--- config.mk ---
export PLATFORM = ihp-sg13g2
export DESIGN_NAME = fir_mac_sequencer
export DESIGN_NICKNAME = d
export VERILOG_FILES = /design/src/rtl/fir_pkg.sv /design/src/rtl/fir_sample_ring.sv /design/src/rtl/fir_mac_sequencer.sv
export SDC_FILE = /design/constraint.sdc
export NUM_CORES = 1
export LEC_CHECK = 0
export ABC_AREA = 1
export BUFFER_PORTS_ARGS = -buffer_cell sg13g2_buf_2
export CAP_MARGIN = 10
export CORE_AREA = 18 18 209 212
export DETAILED_ROUTE_END_ITERATION = 10
export DIE_AREA = 0 0 227 230
export GPL_ROUTABILITY_DRIVEN = 0
export HOLD_SLACK_MARGIN = 0.05
export PLACE_DENSITY = 0.62
export SLEW_MARGIN = 20
export SYNTH_ARGS = -nofsm -noshare
export SYNTH_HDL_FRONTEND = slang
export SYNTH_SLANG_ARGS = --single-unit
export TNS_END_PERCENT = 1
--- constraint.sdc ---
create_clock -name clk -period 3.1 [get_ports clk]
set_input_delay 0.465 -clock clk [delete_from_list [all_inputs] [get_ports clk]]
set_output_delay 0.465 -clock clk [all_outputs]
set_load 0.05 [all_outputs]
--- src/rtl/fir_pkg.sv ---
// fir_pkg
//   Shared definitions for the time-multiplexed FIR blocks.
//   - state_t      : sequencer states (IDLE, MAC, OUT)
//   - DEF_*        : default filter geometry used as parameter defaults
//   - ACC_W, PTR_W : accumulator and pointer widths for the default geometry
//   - acc_width / ptr_width : the same widths for any geometry, usable in
//     localparam expressions of parameterised modules
//   - saturate     : clamps a wide signed value into an out_w-bit signed range;
//     shared with other filter blocks, so it works on a fixed wide container
//     and takes the target width as an argument.
// No ports (package).
package fir_pkg;

  typedef enum logic [1:0] {
    IDLE = 2'd0,
    MAC  = 2'd1,
    OUT  = 2'd2
  } state_t;

  localparam int DEF_NTAPS  = 4;
  localparam int DEF_DATA_W = 8;
  localparam int DEF_COEF_W = 8;
  localparam int DEF_OUT_W  = 16;

  // Widest value saturate() can handle.
  localparam int SAT_MAX_W = 64;

  // Pointer width; never below 1 so single-bit indexes stay legal.
  function automatic int ptr_width(input int ntaps);
    return (ntaps < 2) ? 1 : $clog2(ntaps);
  endfunction

  // Sum of ntaps products of data_w x coef_w signed values cannot exceed
  // this width, so the accumulator never overflows.
  function automatic int acc_width(input int data_w, input int coef_w, input int ntaps);
    return data_w + coef_w + ptr_width(ntaps);
  endfunction

  localparam int PTR_W = ptr_width(DEF_NTAPS);
  localparam int ACC_W = acc_width(DEF_DATA_W, DEF_COEF_W, DEF_NTAPS);

  // Clamp value into [-2^(out_w-1), 2^(out_w-1)-1].
  function automatic logic signed [SAT_MAX_W-1:0] saturate(
    input logic signed [SAT_MAX_W-1:0] value,
    input int unsigned                 out_w
  );
    logic signed [SAT_MAX_W-1:0] hi;
    logic signed [SAT_MAX_W-1:0] lo;
    hi = (64'sd1 <<< (out_w - 1)) - 64'sd1;
    lo = -hi - 64'sd1;
    if (value > hi) begin
      return hi;
    end else if (value < lo) begin
      return lo;
    end else begin
      return value;
    end
  endfunction

endpackage

--- src/rtl/fir_sample_ring.sv ---
// fir_sample_ring
//   NTAPS x DATA_W circular sample buffer for the FIR sequencer.
//   Owns the write pointer. A write stores a sample at the current write
//   pointer; the pointer only moves when 'advance' is pulsed, so the newest
//   sample stays at offset 0 for the whole MAC pass.
// Ports
//   clk      in   1        rising-edge clock
//   rst      in   1        synchronous active-high reset (ring and pointer to 0)
//   we       in   1        write wdata at ring[wr_ptr]
//   wdata    in   DATA_W   signed sample
//   advance  in   1        step wr_ptr by one, wrapping NTAPS-1 -> 0
//   offset   in   PTR_W    tap offset back from wr_ptr (0 = newest)
//   rdata    out  DATA_W   ring[(wr_ptr - offset) mod NTAPS]
module fir_sample_ring
  import fir_pkg::*;
#(
  parameter int NTAPS  = DEF_NTAPS,
  parameter int DATA_W = DEF_DATA_W
) (
  input  logic                           clk,
  input  logic                           rst,
  input  logic                           we,
  input  logic signed [DATA_W-1:0]       wdata,
  input  logic                           advance,
  input  logic [ptr_width(NTAPS)-1:0]    offset,
  output logic signed [DATA_W-1:0]       rdata
);

  localparam int PTR_BITS = ptr_width(NTAPS);
  localparam logic [PTR_BITS:0]   DEPTH    = (PTR_BITS + 1)'(NTAPS);
  localparam logic [PTR_BITS-1:0] LAST_IDX = PTR_BITS'(NTAPS - 1);

  logic signed [DATA_W-1:0] ring [NTAPS];
  logic [PTR_BITS-1:0]      wr_ptr;
  logic [PTR_BITS:0]        rd_sum;
  logic [PTR_BITS-1:0]      rd_idx;

  // Modular subtraction done one bit wider so it also works when NTAPS is
  // not a power of two: add the depth back whenever the offset reaches past
  // slot 0.
  always_comb begin
    rd_sum = {1'b0, wr_ptr} - {1'b0, offset};
    if (wr_ptr < offset) begin
      rd_sum = rd_sum + DEPTH;
    end
    rd_idx = rd_sum[PTR_BITS-1:0];
  end

  assign rdata = ring[rd_idx];

  // Storage and pointer. Reset clears the history so a restarted filter
  // does not see stale samples.
  always_ff @(posedge clk) begin
    if (rst) begin
      wr_ptr <= '0;
      for (int i = 0; i < NTAPS; i++) begin
        ring[i] <= '0;
      end
    end else begin
      if (we) begin
        ring[wr_ptr] <= wdata;
      end
      if (advance) begin
        wr_ptr <= (wr_ptr == LAST_IDX) ? '0 : wr_ptr + 1'b1;
      end
    end
  end

endmodule

--- src/rtl/fir_mac_sequencer.sv ---
// fir_mac_sequencer
//   Time-multiplexed FIR controller. One shared multiplier-accumulator walks
//   NTAPS taps per accepted sample, then presents y[n] on a valid/ready
//   output. Coefficients are writable at runtime while idle.
//
//   Build option: define FIR_SAT_EN to saturate the final accumulator into
//   the OUT_W signed range; otherwise m_data is the low OUT_W bits of the
//   accumulator (two's-complement wrap).
//
// Ports
//   clk       in   1        rising-edge clock
//   rst       in   1        synchronous active-high reset
//   s_valid   in   1        input sample valid
//   s_ready   out  1        sequencer can accept a sample (IDLE only)
//   s_data    in   DATA_W   signed sample x[n]
//   m_valid   out  1        y[n] valid (OUT state)
//   m_ready   in   1        consumer accepts y[n]
//   m_data    out  OUT_W    signed y[n], held until accepted
//   cfg_we    in   1        coefficient write strobe
//   cfg_addr  in   PTR_W    tap index
//   cfg_data  in   COEF_W   signed coefficient
//   cfg_err   out  1        one-cycle pulse: write rejected (busy or bad index)
//   busy      out  1        high in MAC or OUT
module fir_mac_sequencer
  import fir_pkg::*;
#(
  parameter int NTAPS  = DEF_NTAPS,
  parameter int DATA_W = DEF_DATA_W,
  parameter int COEF_W = DEF_COEF_W,
  parameter int OUT_W  = DEF_OUT_W
) (
  input  logic                           clk,
  input  logic                           rst,
  input  logic                           s_valid,
  output logic                           s_ready,
  input  logic signed [DATA_W-1:0]       s_data,
  output logic                           m_valid,
  input  logic                           m_ready,
  output logic signed [OUT_W-1:0]        m_data,
  input  logic                           cfg_we,
  input  logic [ptr_width(NTAPS)-1:0]    cfg_addr,
  input  logic signed [COEF_W-1:0]       cfg_data,
  output logic                           cfg_err,
  output logic                           busy
);

  localparam int PTR_BITS  = ptr_width(NTAPS);
  localparam int ACC_BITS  = acc_width(DATA_W, COEF_W, NTAPS);
  localparam int PROD_BITS = DATA_W + COEF_W;
  localparam logic [PTR_BITS-1:0] LAST_TAP = PTR_BITS'(NTAPS - 1);

  state_t                      state;
  logic signed [COEF_W-1:0]    coef [NTAPS];
  logic [PTR_BITS-1:0]         tap;
  logic                        draining;
  logic signed [ACC_BITS-1:0]  acc;
  logic signed [ACC_BITS-1:0]  acc_final;
  logic signed [PROD_BITS-1:0] prod;
  logic signed [PROD_BITS-1:0] mult;
  logic signed [DATA_W-1:0]    ring_rd;
  logic signed [OUT_W-1:0]     result;
  logic                        ring_we;
  logic                        ring_advance;
  logic                        addr_ok;

  // Sample is taken whenever IDLE sees s_valid (s_ready is always 1 there).
  // The write pointer moves on the final MAC cycle so every tap of this pass
  // is read relative to the slot that holds the newest sample.
  assign ring_we      = (state == IDLE) && s_valid;
  assign ring_advance = (state == MAC) && draining;

  fir_sample_ring #(
    .NTAPS  (NTAPS),
    .DATA_W (DATA_W)
  ) u_ring (
    .clk     (clk),
    .rst     (rst),
    .we      (ring_we),
    .wdata   (s_data),
    .advance (ring_advance),
    .offset  (tap),
    .rdata   (ring_rd)
  );

  // Indexes beyond NTAPS-1 exist only when NTAPS is not a power of two.
  assign addr_ok = (32'(cfg_addr) < 32'(NTAPS));

  // The multiplier output is registered (prod) before it is accumulated, so
  // each tap is added one cycle after it is read. The extra draining cycle
  // at the end folds in the last product and loads the output register.
  assign mult      = PROD_BITS'(coef[tap]) * PROD_BITS'(ring_rd);
  assign acc_final = acc + ACC_BITS'(prod);

`ifdef FIR_SAT_EN
  logic signed [SAT_MAX_W-1:0] sat_wide;
  assign sat_wide = saturate(SAT_MAX_W'(acc_final), OUT_W);
  assign result   = OUT_W'(sat_wide);
`else
  assign result = OUT_W'(acc_final);
`endif

  // Sequencer FSM with coefficient bank and registered handshake outputs.
  // A coefficient write in IDLE lands on the same edge a sample may be
  // accepted; the MAC pass starts reading coefficients one cycle later, so
  // the new value is already used for that sample.
  always_ff @(posedge clk) begin
    if (rst) begin
      state    <= IDLE;
      s_ready  <= 1'b1;
      m_valid  <= 1'b0;
      m_data   <= '0;
      cfg_err  <= 1'b0;
      busy     <= 1'b0;
      tap      <= '0;
      draining <= 1'b0;
      acc      <= '0;
      prod     <= '0;
      for (int i = 0; i < NTAPS; i++) begin
        coef[i] <= COEF_W'(1);
      end
    end else begin
      cfg_err <= 1'b0;
      if (cfg_we) begin
        if ((state == IDLE) && addr_ok) begin
          coef[cfg_addr] <= cfg_data;
        end else begin
          cfg_err <= 1'b1;
        end
      end

      case (state)
        IDLE: begin
          if (s_valid) begin
            state    <= MAC;
            s_ready  <= 1'b0;
            busy     <= 1'b1;
            tap      <= '0;
            draining <= 1'b0;
            acc      <= '0;
            prod     <= '0;
          end
        end

        MAC: begin
          if (!draining) begin
            acc  <= acc_final;
            prod <= mult;
            if (tap == LAST_TAP) begin
              draining <= 1'b1;
            end else begin
              tap <= tap + 1'b1;
            end
          end else begin
            m_data   <= result;
            m_valid  <= 1'b1;
            draining <= 1'b0;
            state    <= OUT;
          end
        end

        OUT: begin
          if (m_ready) begin
            m_valid <= 1'b0;
            s_ready <= 1'b1;
            busy    <= 1'b0;
            state   <= IDLE;
          end
        end

        default: begin
          state   <= IDLE;
          s_ready <= 1'b1;
          m_valid <= 1'b0;
          busy    <= 1'b0;
        end
      endcase
    end
  end

endmodule

Yosys cells after proc, flatten, opt, wreduce, memory -nomap -nowiden
Memories as Yosys holds them, arrays and structs flattened. A register that Yosys moved wholly into a read port is not among the register bits.
Index checks and enable logic that the tools add are counted.
{ "op_classes": {"n_eq_ne": 9, "bitwise_logic": 3, "n_reduce_logical": 14, "mul": 1, "addsub": 5, "mux": 45, "n_lt_le_gt_ge": 1} }
{ "op_table": {"columns": ["operator", "n"], "rows": [
  ["2-to-1 mux 18 bit", 2],
  ["one-hot mux 18 bit (2 select lines)", 1],
  ["2-to-1 mux 16 bit", 2],
  ["one-hot mux 16 bit (2 select lines)", 1],
  ["2-to-1 mux 2 bit", 12],
  ["2-to-1 mux 1 bit", 19],
  ["adder 18 x 16 -> 18 bit", 1],
  ["multiplier 8 x 8 -> 16 bit", 1],
  ["2-to-1 mux 8 bit", 2],
  ["OR reduction 8 bit", 2],
  ["AND reduction 3 bit", 4],
  ["inequality test 2 bit (second input constant)", 5],
  ["one-hot mux 1 bit (3 select lines)", 3],
  ["adder 2 x 1 -> 2 bit (second input constant)", 3],
  ["equality test 2 bit (second input constant)", 3],
  ["one-hot mux 2 bit (3 select lines)", 1],
  ["one-hot mux 2 bit (2 select lines)", 1],
  ["AND reduction 2 bit", 2],
  ["AND reduction 4 bit", 1],
  ["NOT 1 bit", 3],
  ["equality test 2 x 1 -> 1 bit (second input constant)", 1],
  ["logical AND 1 bit", 2],
  ["logical NOT 2 bit", 1],
  ["< comparator 2 bit", 1],
  ["4 further kinds", 4]
]} }
{ "word_totals": {"register_bits": 61, "wordCells": 91, "ramBits": 64, "mem_count": 2, "in_bits": 23} }
{ "memory_table": {"columns": ["memory", "depth", "word_bits", "rd", "rd_ports_with_merged_regs", "wr", "line", "rtl"], "rows": [
  ["coef", 4, 8, 1, 1, 4, "fir_mac_sequencer.sv:53", "logic signed [COEF_W-1:0] coef [NTAPS];"],
  ["u_ring.ring", 4, 8, 1, 0, 4, "fir_sample_ring.sv:33", "logic signed [DATA_W-1:0] ring [NTAPS];"]
]} }

Depth between registers and ports, before layout
Gate-level depths: netlist of the first run.
{ "logic_depth": {"word_depth": 7, "mapped_depth": 38, "mapped_depth_nobuf": 36} }

By module
From an unflattened synthesis of the first run, not the netlist that was laid out.
{ "unflattened": {"hier_cells": 1251, "area_unflattened_um2": 16229.4} }
{ "by_module_without_submodules": {"columns": ["module", "area_per_inst_um2", "seq_area_each_um2", "cells_each", "instances"], "rows": [
  ["fir_mac_sequencer", 13105.0, 4458.0, 1045, 1],
  ["fir_sample_ring", 3124.4, 1665.6, 206, 1]
]} }

Least setup slack after synthesis of the first run
Ideal clock, no wire load.
{ "synth_path": {"path_type": "flip-flop to flip-flop", "start": "register u_ring.wr_ptr[1]", "end": "register prod[14]", "arrival_time_ns": 2.702, "setup_slack_ns": 0.273, "stages_incl_launch_ff": 28, "setup_time_ns": 0.124, "path_cell_list": "dfrbpq_1 -> buf_8 -> xor2_1 -> buf_8 -> nand2_2 -> nand2_2 -> buf_8 -> o21ai_1 -> nand2_2 -> nand2_2 -> xnor2_1 -> xnor2_1 -> xnor2_1 -> xor2_1 -> xor2_1 -> xor2_1 -> xor2_1 -> xnor2_1 -> nand2b_1 -> nand3_1 -> nand3_1 -> nand2_2 -> nand2_2 -> nand2_2 -> nand2_2 -> nand3_1 -> nand3_1 -> a21oi_2"} }
{ "synth_via": {"elab_chain_len": 7, "word_cells_on_any_way": 8, "cone_classes": "add/sub: 2; mul: 1; order compare: 1; mux: 3; memory: 1"} }
{ "synth_rtl": {"columns": ["item", "line", "rtl"], "rows": [
  ["from (decl)", "fir_sample_ring.sv:34", "logic [PTR_BITS-1:0] wr_ptr;"],
  ["from (signal assigned)", "fir_sample_ring.sv:64", "wr_ptr <= (wr_ptr == LAST_IDX) ? '0 : wr_ptr + 1'b1;"],
  ["subtractor 2 bit", "fir_sample_ring.sv:42", "rd_sum = {1'b0, wr_ptr} - {1'b0, offset};"],
  ["adder 2 x 1 -> 2 bit", "fir_sample_ring.sv:44", "rd_sum = rd_sum + DEPTH;"],
  ["2-to-1 mux 2 bit *", "fir_sample_ring.sv:43", "if (wr_ptr < offset) begin"],
  ["memory (4 x 8 bit) *", null, null],
  ["multiplier 8 x 8 -> 16 bit *", "fir_mac_sequencer.sv:91", "assign mult = PROD_BITS'(coef[tap]) * PROD_BITS'(ring_rd);"],
  ["2-to-1 mux 16 bit *", "fir_mac_sequencer.sv:145", "if (!draining) begin"],
  ["one-hot mux 16 bit (2 select lines) *", "fir_mac_sequencer.sv:131", "case (state)"],
  ["to (signal assigned)", "fir_mac_sequencer.sv:147", "prod <= mult;"],
  ["to (decl)", "fir_mac_sequencer.sv:58", "logic signed [PROD_BITS-1:0] prod;"]
]} }
Every way passes the cells marked *; elsewhere a longest branch is shown, timed or not. The select of a mux whose other input is x is not followed.
A chain may end at the register's enable or synchronous reset.

Final worst setup path of the first run
{ "layout_path": {"start": "register tap[0]", "end": "register prod[14]"} }
{ "layout_via": {"elab_chain_len": 7, "word_cells_on_any_way": 8, "cone_classes": "add/sub: 2; mul: 1; order compare: 1; mux: 3; memory: 1"} }
{ "layout_rtl": {"columns": ["item", "line", "rtl"], "rows": [
  ["from (decl)", "fir_mac_sequencer.sv:54", "logic [PTR_BITS-1:0] tap;"],
  ["from (signal assigned)", "fir_mac_sequencer.sv:151", "tap <= tap + 1'b1;"],
  ["subtractor 2 bit", "fir_sample_ring.sv:42", null],
  ["adder 2 x 1 -> 2 bit", "fir_sample_ring.sv:44", null],
  ["2-to-1 mux 2 bit *", "fir_sample_ring.sv:43", null],
  ["memory (4 x 8 bit) *", null, null],
  ["multiplier 8 x 8 -> 16 bit *", "fir_mac_sequencer.sv:91", null],
  ["2-to-1 mux 16 bit *", "fir_mac_sequencer.sv:145", null],
  ["one-hot mux 16 bit (2 select lines) *", "fir_mac_sequencer.sv:131", null]
]} }
Marked as above.

==> results of run 1 <==
power by group through the flow:
stage | clock network [mW] | logic (mW) | registers [mW]
floorplan | 0 | 0.510 | 2.28
global placement | 0 | 0.630 | 2.29
detailed placement | 0 | 0.640 | 2.29
CTS | 2.20 | 0.655 | 2.27
global route | 2.28 | 0.801 | 2.27
finish | 2.18 | 0.720 | 2.27
cell type report:
cell class | instances | area, um2 | share of cell area, %
Multi-Input combinational cell | 948 | 8850 | 44.8
Sequential cell | 125 | 6130 | 31.0
Clock buffer | 49 | 1500 | 7.61
Timing Repair Buffer | 178 | 1460 | 7.37
Tie cell | 125 | 907 | 4.59
Inverter | 159 | 896 | 4.54
Clock inverter | 3 | 16.3 | 0.0826
worst max-delay path: stages (launching register included):
cell,delay (ns)
dfrbpq_2,0.20
inv_4,0.04
nor2_2,0.10
inv_4,0.04
nand2_2,0.04
nand2_2,0.13
o21ai_1,0.18
nand2_2,0.19
buf_1,0.11
nand2_2,0.04
xnor2_1,0.10
xnor2_1,0.13
xnor2_1,0.15
xor2_1,0.16
xor2_1,0.16
xor2_1,0.18
xor2_1,0.16
xnor2_1,0.12
nand2b_1,0.10
nand3_1,0.07
nand3_1,0.12
nand2_2,0.07
nand2_2,0.05
nand2_2,0.05
nand2_2,0.06
nand3_1,0.04
nand3_1,0.09
a21oi_2,0.08
through the flow:
| stage | setup WS (ns) | setup TNS, ns |
|---|---|---|
| floorplan | 0.273 | 0 |
| global placement | 0.0371 | 0 |
| detailed placement | -0.0658 | -0.121 |
| CTS | 0.00106 | 0 |
| global route | -0.234 | -1.05 |
| finish | 0.00565 | 0 |
routing by layer:
layer	wire, um	vias to the layer above	GRT usage (%)
Metal1	-	4646	-
Metal2	17100	3673	19.5
Metal5	44	-	0
Metal4	719	2	0
Metal3	12400	126	11.8
what timing repair did:
item / in CTS / in global routing
endpoints found under the setup margin: 4 / 10
pin swaps: 12 / 68
gates resized for setup: 7 / 36
setup buffers: 15 / 53
flip-flops by register name, summed over array words and instances (netlist names), named ones only:
signal,cells
u_ring.wr_ptr,2
acc,16
draining,1
cfg_err,1
coef,32
s_ready,1
m_data,16
m_valid,1
tap,2
busy,1
u_ring.ring,32
state,2
prod,16
cell families after synthesis:
group / after synthesis / share of synthesized area [%]
xor gates and xnor gates: 114 / 10.2
other: 1 / 0.0449
and+or+nand+nor: 581 / 29.3
AOI/OAI and AO/OA: 253 / 14.7
DFF: 125 / 37.9
buffers and inverters: 194 / 7.75
cells in the final DEF (no fill, tap or decap), drive strengths merged, types with 11 or more instances in the layout:
| cell type | netlist | routed |
|---|---|---|
| xor2 | 49 | 49 |
| nor2 | 90 | 90 |
| nor2b | 14 | 14 |
| nand2 | 329 | 329 |
| buf | 35 | 227 |
| nand2b | 32 | 32 |
| nor3 | 11 | 11 |
| tiehi | 1 | 125 |
| a21oi | 111 | 111 |
| dfrbpq | 125 | 125 |
| inv | 159 | 162 |
| xnor2 | 65 | 65 |
| nand3 | 80 | 80 |
| o21ai | 125 | 125 |
final timing paths:
path | startpoint | to | depth (start not counted)
max | tap[0] | prod[14] | 27
min | cfg_we | cfg_err | 3
max reg2reg | tap[0] | prod[14] | 27
min reg2reg | coef[0][7] | coef[0][7] | 2
==> impl_metrics.py, run 1 <==
metrics = {
    "sta": {
        "drv_fanout": 1,
        "holdWs_ns": 0.268,
        "timing.final.crit_share_pct": 99.8,
        "slew_headroom_pct": 81.0,
        "hold_violations": 0,
        "fmax_ghz": 0.323,
        "skew_ns": 0.0166,
        "rsz0062_at_grt": "yes",
        "worst_pin_slew_ns": 0.477,
        "finalSetupViolations": 0,
        "drv_slew": 0,
        "period_needed_ns": 3.09,
    },
    "die": {
        "tap_cells": 0,
        "core_area_mm2": 0.0367,
        "fp.dieW_um": 227,
        "start_util_pct": 44.0,
        "die-area_mm2": 0.0522,
        "die_h_um": 230,
        "ios": 43,
        "rows": 51,
    },
    "clock_network": {
        "root_buffer": "buf_8",
        "cts_buffers": 49,
        "htreeDepth": 5,
        "ctsHoldBuffers": 0,
        "cts.clk_slew.worst_paths_ns": 0.02,
        "clockBufferDepth": 3,
        "numClockSinks": 125,
        "clock_latency_ns": 0.37,
        "cts_tree": "built",
    },
    "global_route": {
        "antenna_found_initial": 0,
        "first_global_vias": 8180,
        "grt_usage_pct": 7.61,
        "grt_pass1_wl_um": 47600,
        "grt_overflow": 0,
        "grt_max_degree": 17,
    },
    "drt": {
        "drt_first_pass_iters": 4,
        "drt-initial-drc-count": 304,
        "route.detailed.drc": 0,
        "viasPerCell": 5.32,
        "finalWirelength_um": 30200,
        "via_count": 8447,
        "antenna_left": 0,
        "avgRoutedWirePerCell_um": 19.1,
    },
    "yosys": {
        "ys.flop_type": "dfrbpq_1",
        "synth_warnings": 1,
        "synthMostInstantiatedCell": "nand2_1",
        "syn_area_mm2": 0.0161,
        "yosys-top-cells-count": "nand2_1, inv_1, dfrbpq_1, o21ai_1, a21oi_1",
        "synth_area_leaders": "dfrbpq_1, nand2_1, o21ai_1, a21oi_1, xnor2_1",
        "syn_avg_cell_area_um2": 12.7,
        "ys_types": 32,
        "synth_top_area_share_pct": 37.9,
        "yosys.area.top_type": "dfrbpq_1",
        "syn_inst": 1268,
        "ys_seq_area_share_pct": 37.9,
        "synth_seq_cells": 125,
    },
    "placed_design": {
        "dp_hpwl_um": 23200,
        "dpl.cell_count": 1468,
        "io_buffer_count": 42,
        "placed_area_mm2": 0.0176,
    },
    "critical_path": {
        "worst_ep_arrival_time_ns": 3.33,
        "critPathKind": "reg2reg",
        "cp-end-kind": "flop",
        "r2r_slack_ns": 0.006,
        "required_ns": 3.33,
        "crit_path_start_kind": "flop",
        "path_max_fanout": 8,
    },
    "power": {
        "pwr-share-seq_pct": 44.0,
        "ir_worst_vdd_v": 0.0118,
        "intPower_mw": 4.07,
        "swShare_pct": 21.3,
        "total_power_mw": 5.17,
        "p_per_area_mw_per_mm2": 261,
        "p_sw_mw": 1.10,
        "combPwrFrac_pct": 13.9,
        "power_frac_clock_pct": 42.1,
        "total_leakage_power_nw": 1140,
    },
    "status": {
        "violations": "max-fanout violations",
        "outcome": "complete, but fails checks",
    },
    "layout": {
        "fillers": 2221,
        "finish.utilization_pct": 53.8,
        "syn2layout_area_growth_pct": 22.4,
        "fin_cells": 1587,
        "num-nets-final": 1609,
        "fin_area_mm2": 0.0198,
        "antennaDiodeCount": 0,
        "drive_gt1_share_pct": 12.5,
    },
    "worst_hold_path": {
        "hold_class": "in2reg",
    },
    "flow_run": {
        "maxCapViolations": 0,
    },
}
(Power assumes the default switching activity.)
==> run 2: changes to the inputs <==
--- a/config.mk
+++ b/config.mk
@@ -9,3 +9,2 @@
 export BUFFER_PORTS_ARGS = -buffer_cell sg13g2_buf_2
-export CAP_MARGIN = 10
 export CORE_AREA = 18 18 209 212
==> constraint.sdc (replaced) <==
create_clock -name clk -period 3.1 [get_ports clk]
set_input_delay 0.31 -clock clk [delete_from_list [all_inputs] [get_ports clk]]
set_output_delay 0.31 -clock clk [all_outputs]
set_load 0.05 [all_outputs]
==> run 2 against run 1 <==
The run still ends with max-fanout violations unresolved; first-iteration DRC count is 1.6% higher; fmax is 1.3% higher; flip-flop and latch count stayed put; core utilization is 0.48 points lower; combinational power is 3.8% lower; sequential power hardly changed.
==> impl_metrics.py, run 2 (synthesis results as in run 1) <==
metrics = {
    "critical_path": {
        "cp-end-kind": "flop",
        "required_ns": 3.33,
        "path_max_fanout": 8,
        "r2r-start": "tap[0]",
        "critPathKind": "reg2reg",
        "cpMaxStageDelayCell": "dfrbpq_2",
        "cpPeakStageDelay_ns": 0.20,
        "crit_path_frequent_cell": "nand2_2",
        "worst_ep_arrival_time_ns": 3.29,
        "r2r_cells": 27,
        "regToRegEndpoint": "prod[14]",
        "crit_path_start_kind": "flop",
        "r2r_slack_ns": 0.05,
    },
    "sta": {
        "fmax_ghz": 0.327,
        "finalSetupViolations": 0,
        "timing.final.crit_share_pct": 98.5,
        "rsz0062_at_grt": "yes",
        "period_needed_ns": 3.05,
        "hold_violations": 0,
        "drv_fanout": 1,
        "skew_ns": 0.0171,
        "slew_headroom_pct": 81.1,
        "drv_slew": 0,
        "worst_pin_slew_ns": 0.473,
    },
    "drt": {
        "avgRoutedWirePerCell_um": 19.4,
        "route.detailed.drc": 0,
        "finalWirelength_um": 30300,
        "viasPerCell": 5.32,
        "drt_first_pass_iters": 4,
        "drt-initial-drc-count": 309,
        "antenna_left": 0,
        "via_count": 8321,
    },
    "clock_network": {
        "numClockSinks": 125,
        "ctsHoldBuffers": 0,
        "cts.clk_slew.worst_paths_ns": 0.03,
        "htreeDepth": 5,
        "cts_buffers": 49,
        "root_buffer": "buf_8",
        "cts_tree": "built",
        "clockBufferDepth": 3,
        "clock_latency_ns": 0.37,
    },
    "layout": {
        "fin_cells": 1565,
        "num-nets-final": 1587,
        "drive_gt1_share_pct": 11.9,
        "syn2layout_area_growth_pct": 21.3,
        "antennaDiodeCount": 0,
        "top_regs": "coef x32, u_ring.ring x32",
        "final_common_cell": "nand2_1",
        "final_cell_mix": "nand2_1, inv_1, o21ai_1, tiehi, dfrbpq_1",
    },
    "global_route": {
        "grt_max_degree": 17,
        "grt_overflow": 0,
        "first_global_vias": 8396,
        "grt_pass1_wl_um": 48600,
        "grt_usage_pct": 7.81,
        "antenna_found_initial": 0,
    },
    "power": {
        "intPower_mw": 4.05,
        "power_frac_clock_pct": 42.4,
        "p_per_area_mw_per_mm2": 263,
        "total_power_mw": 5.14,
        "combPwrFrac_pct": 13.5,
        "swShare_pct": 21.2,
        "pwr-share-seq_pct": 44.2,
        "total_leakage_power_nw": 1150,
        "ir_worst_vdd_v": 0.0173,
        "p_sw_mw": 1.09,
    },
    "die": {
        "die-area_mm2": 0.0522,
        "core_area_mm2": 0.0367,
        "rows": 51,
        "tap_cells": 0,
        "die_h_um": 230,
        "fp.dieW_um": 227,
        "start_util_pct": 44.0,
        "ios": 43,
    },
    "placed_design": {
        "dpl.cell_count": 1468,
        "dp_hpwl_um": 23400,
        "io_buffer_count": 42,
    },
    "worst_hold_path": {
        "hold_class": "in2reg",
        "min_to": "cfg_err",
        "min_from": "cfg_we",
        "hold_path_depth": 3,
    },
    "flow_run": {
        "maxCapViolations": 0,
    },
    "status": {
        "violations": "max-fanout violations",
        "outcome": "complete, but fails checks",
    },
}
## run 2: what timing repair did
action | CTS | global route
pin swaps | 2 | 48
setup buffers | 3 | 42
gates resized for setup | 2 | 30
setup endpoints to repair | 4 | 11
## run 2: power by group through the flow
| stage | Combinational [mW] | Clock (mW) | Sequential [mW] |
|---|---|---|---|
| 5_1_grt | 0.776 | 2.30 | 2.28 |
| 3_3_place_gp | 0.628 | 0 | 2.29 |
| 6_report | 0.693 | 2.18 | 2.27 |
| 2_1_floorplan | 0.510 | 0 | 2.28 |
| 4_1_cts | 0.647 | 2.21 | 2.27 |
| 3_5_place_dp | 0.639 | 0 | 2.29 |
## run 2: worst max-delay path by stage
stage                           startpoint  endpoint  cells past startpoint
after CTS                           tap[0]  prod[14]                     28
after global placement              tap[0]  prod[14]                     32
after floorplan           u_ring.wr_ptr[1]  prod[14]                     27
after detailed placement            tap[1]  prod[14]                     24
final                               tap[0]  prod[14]                     27
after global routing      u_ring.wr_ptr[1]  prod[14]                     29
## run 2: metal layers
metal	share of wire [%]	routed length (um)	global-route usage, %
Metal2	56	17100	19.8
Metal3	41	12500	12.2
Metal4	2.5	747	0.102
Metal5	0	0	0
## run 2: through the flow
stage | worst slack, ns | hold slack, ns | utilization, % | cell area [um2] | setup TNS, ns
finish | 0.0463 | 0.109 | 53.3 | 19600 | 0
global route | -0.226 | 0.0672 | 53.3 | 19600 | -1.30
CTS | 0.000916 | 0.0956 | 52.1 | 19100 | 0
detailed placement | -0.0679 | 0.281 | 47.8 | 17600 | -0.116
global placement | 0.0340 | 0.277 | 47.8 | 17600 | 0
floorplan | 0.273 | 0.266 | - | 17000 | 0
## run 2: area by class of cell
cell class / count / area [um2]
Clock inverter: 3 / 16.3
Tie cell: 125 / 907
Clock buffer: 49 / 1500
Timing Repair Buffer: 156 / 1300
Sequential cell: 125 / 6130
Inverter: 159 / 894
Fill cell: 2231 / 17200
Multi-Input combinational cell: 948 / 8830
## run 2: critical path: cells and delay by family (launching register included)
kind                      cells  cell delay (ns)
xor gates and xnor gates      8             1.21
and+or+nand+nor              15             1.18
buffers and inverters         3             0.26
DFF                           1             0.20
AOI/OAI and AO/OA             1             0.08
==> run 3: changes to the inputs <==
Settings changed: RECOVER_POWER set to 100.
==> run 3 against run 2 <==
The flow still finishes with violations (max-fanout violations); worst setup slack improved by 0.0037 ns; clock-buffer cell count unchanged; first-iteration DRC count is 1.3% higher; critical endpoint unchanged.
==> impl_metrics.py, run 3 (synthesis results as in run 1) <==
metrics = {
    "critical_path": {
        "crit_path_frequent_cell": "nand2_2",
        "crit_path_start_kind": "flop",
        "cpMaxStageDelayCell": "dfrbpq_2",
        "path_max_fanout": 8,
        "cp-end-kind": "flop",
        "critPathTopFamily": "XOR/XNOR gates",
        "required_ns": 3.33,
        "path_buf_inv": 3,
        "cpPeakStageDelay_ns": 0.20,
        "worst_ep_arrival_time_ns": 3.28,
        "critPathKind": "reg2reg",
    },
    "power": {
        "p_per_area_mw_per_mm2": 263,
        "swShare_pct": 21.2,
        "ir_worst_vdd_v": 0.0173,
        "intPower_mw": 4.05,
        "pwr-share-seq_pct": 44.2,
        "p_sw_mw": 1.09,
        "combPwrFrac_pct": 13.5,
        "total_leakage_power_nw": 1150,
        "total_power_mw": 5.14,
        "power_frac_clock_pct": 42.4,
    },
    "global_route": {
        "grt_pass1_wl_um": 48600,
        "grt_max_degree": 17,
        "antenna_found_initial": 0,
        "grt_overflow": 0,
        "grt_usage_pct": 7.81,
        "first_global_vias": 8396,
    },
    "layout": {
        "final_common_cell": "nand2_1",
        "finish.utilization_pct": 53.2,
        "antennaDiodeCount": 0,
        "fin_cells": 1565,
        "num-nets-final": 1587,
        "fin_area_mm2": 0.0195,
        "drive_gt1_share_pct": 10.6,
        "top_regs": "coef x32, u_ring.ring x32",
        "syn2layout_area_growth_pct": 21.1,
        "final_cell_mix": "nand2_1, inv_1, o21ai_1, tiehi, buf_1",
    },
    "placed_design": {
        "dp_slack_ns": -0.0679,
        "placed_area_mm2": 0.0176,
        "dpl.cell_count": 1468,
        "io_buffer_count": 42,
        "dp_hpwl_um": 23400,
    },
    "worst_hold_path": {
        "hold_class": "in2reg",
    },
    "drt": {
        "finalWirelength_um": 30200,
        "route.detailed.drc": 0,
        "via_count": 8331,
        "viasPerCell": 5.32,
        "wl_metal4_um": 830,
        "drt_first_pass_iters": 5,
        "antenna_left": 0,
        "drt-initial-drc-count": 313,
        "wl_metal2_um": 16900,
        "avgRoutedWirePerCell_um": 19.3,
        "dr_wl_metal3_um": 12500,
    },
    "clock_network": {
        "root_buffer": "buf_8",
        "ctsHoldBuffers": 0,
        "cts_tree": "built",
        "cts.clk_slew.worst_paths_ns": 0.03,
        "clock_latency_ns": 0.37,
        "htreeDepth": 5,
        "cts_buffers": 49,
        "numClockSinks": 125,
        "clockBufferDepth": 3,
    },
    "sta": {
        "timing.final.crit_share_pct": 98.4,
        "worst_pin_slew_ns": 0.480,
        "postLayoutSetupSlackWorst_ns": 0.0499,
        "finalSetupViolations": 0,
        "fmax_ghz": 0.328,
        "hold_violations": 0,
        "fin_tns_setup_ns": 0,
        "rsz0062_at_grt": "yes",
        "holdWs_ns": 0.109,
        "drv_fanout": 1,
        "period_needed_ns": 3.05,
        "drv_slew": 0,
        "skew_ns": 0.0171,
        "slew_headroom_pct": 80.9,
    },
    "die": {
        "die_h_um": 230,
        "rows": 51,
        "fp.dieW_um": 227,
        "tap_cells": 0,
        "ios": 43,
        "core_area_mm2": 0.0367,
        "start_util_pct": 44.0,
        "die-area_mm2": 0.0522,
    },
    "flow_run": {
        "maxCapViolations": 0,
    },
    "status": {
        "violations": "max-fanout violations",
        "outcome": "complete, but fails checks",
    },
}
## run 3: cell types whose count changed in the layout (fill, tap and decap cells not counted)
cell | previous run | this run
buf_1 | 104 | 125
buf_2 | 45 | 24
## run 3: area by class of cell
cell class,count,area [um2]
clock inverters,3,16.3
flip-flops and latches,125,6130
multi-input cells,948,8830
repair buffers,156,1260
inverters,159,894
clock buffers,49,1500
fillers,2244,17200
tie cells,125,907
## run 3: metal layers
metal	up-vias	share of wire (%)	track usage (%)
Metal4	0	2.7	0.102
Metal5	-	0	0
Metal2	3590	56	19.8
Metal1	4606	-	-
Metal3	135	41	12.2
## run 3: path summary, 6_finish.rpt
path	start	endpoint	slack [ns]	cells after the start
max	tap[0]	prod[14]	0.05	26
min	cfg_we	cfg_err	0.11	3
max reg2reg	tap[0]	prod[14]	0.05	26
min reg2reg	coef[0][3]	coef[0][3]	0.29	2
## run 3: power by group through the flow
stage                     Clock [mW]  Sequential (mW)  Combinational, mW
after detailed placement           0             2.29              0.639
after floorplan                    0             2.28              0.510
after global placement             0             2.29              0.628
after CTS                       2.21             2.27              0.647
after global routing            2.30             2.28              0.775
final                           2.18             2.27              0.692
## run 3: timing repair
action,4_1_cts,5_1_grt
pin swaps,2,48
setup buffers,3,42
gates resized for setup,2,30
setup endpoints to repair,4,11
## run 3: tightest hold or removal path, stage by stage
cell,delay (ns)
buf_2,0.06
inv_1,0.04
nor3_1,0.04
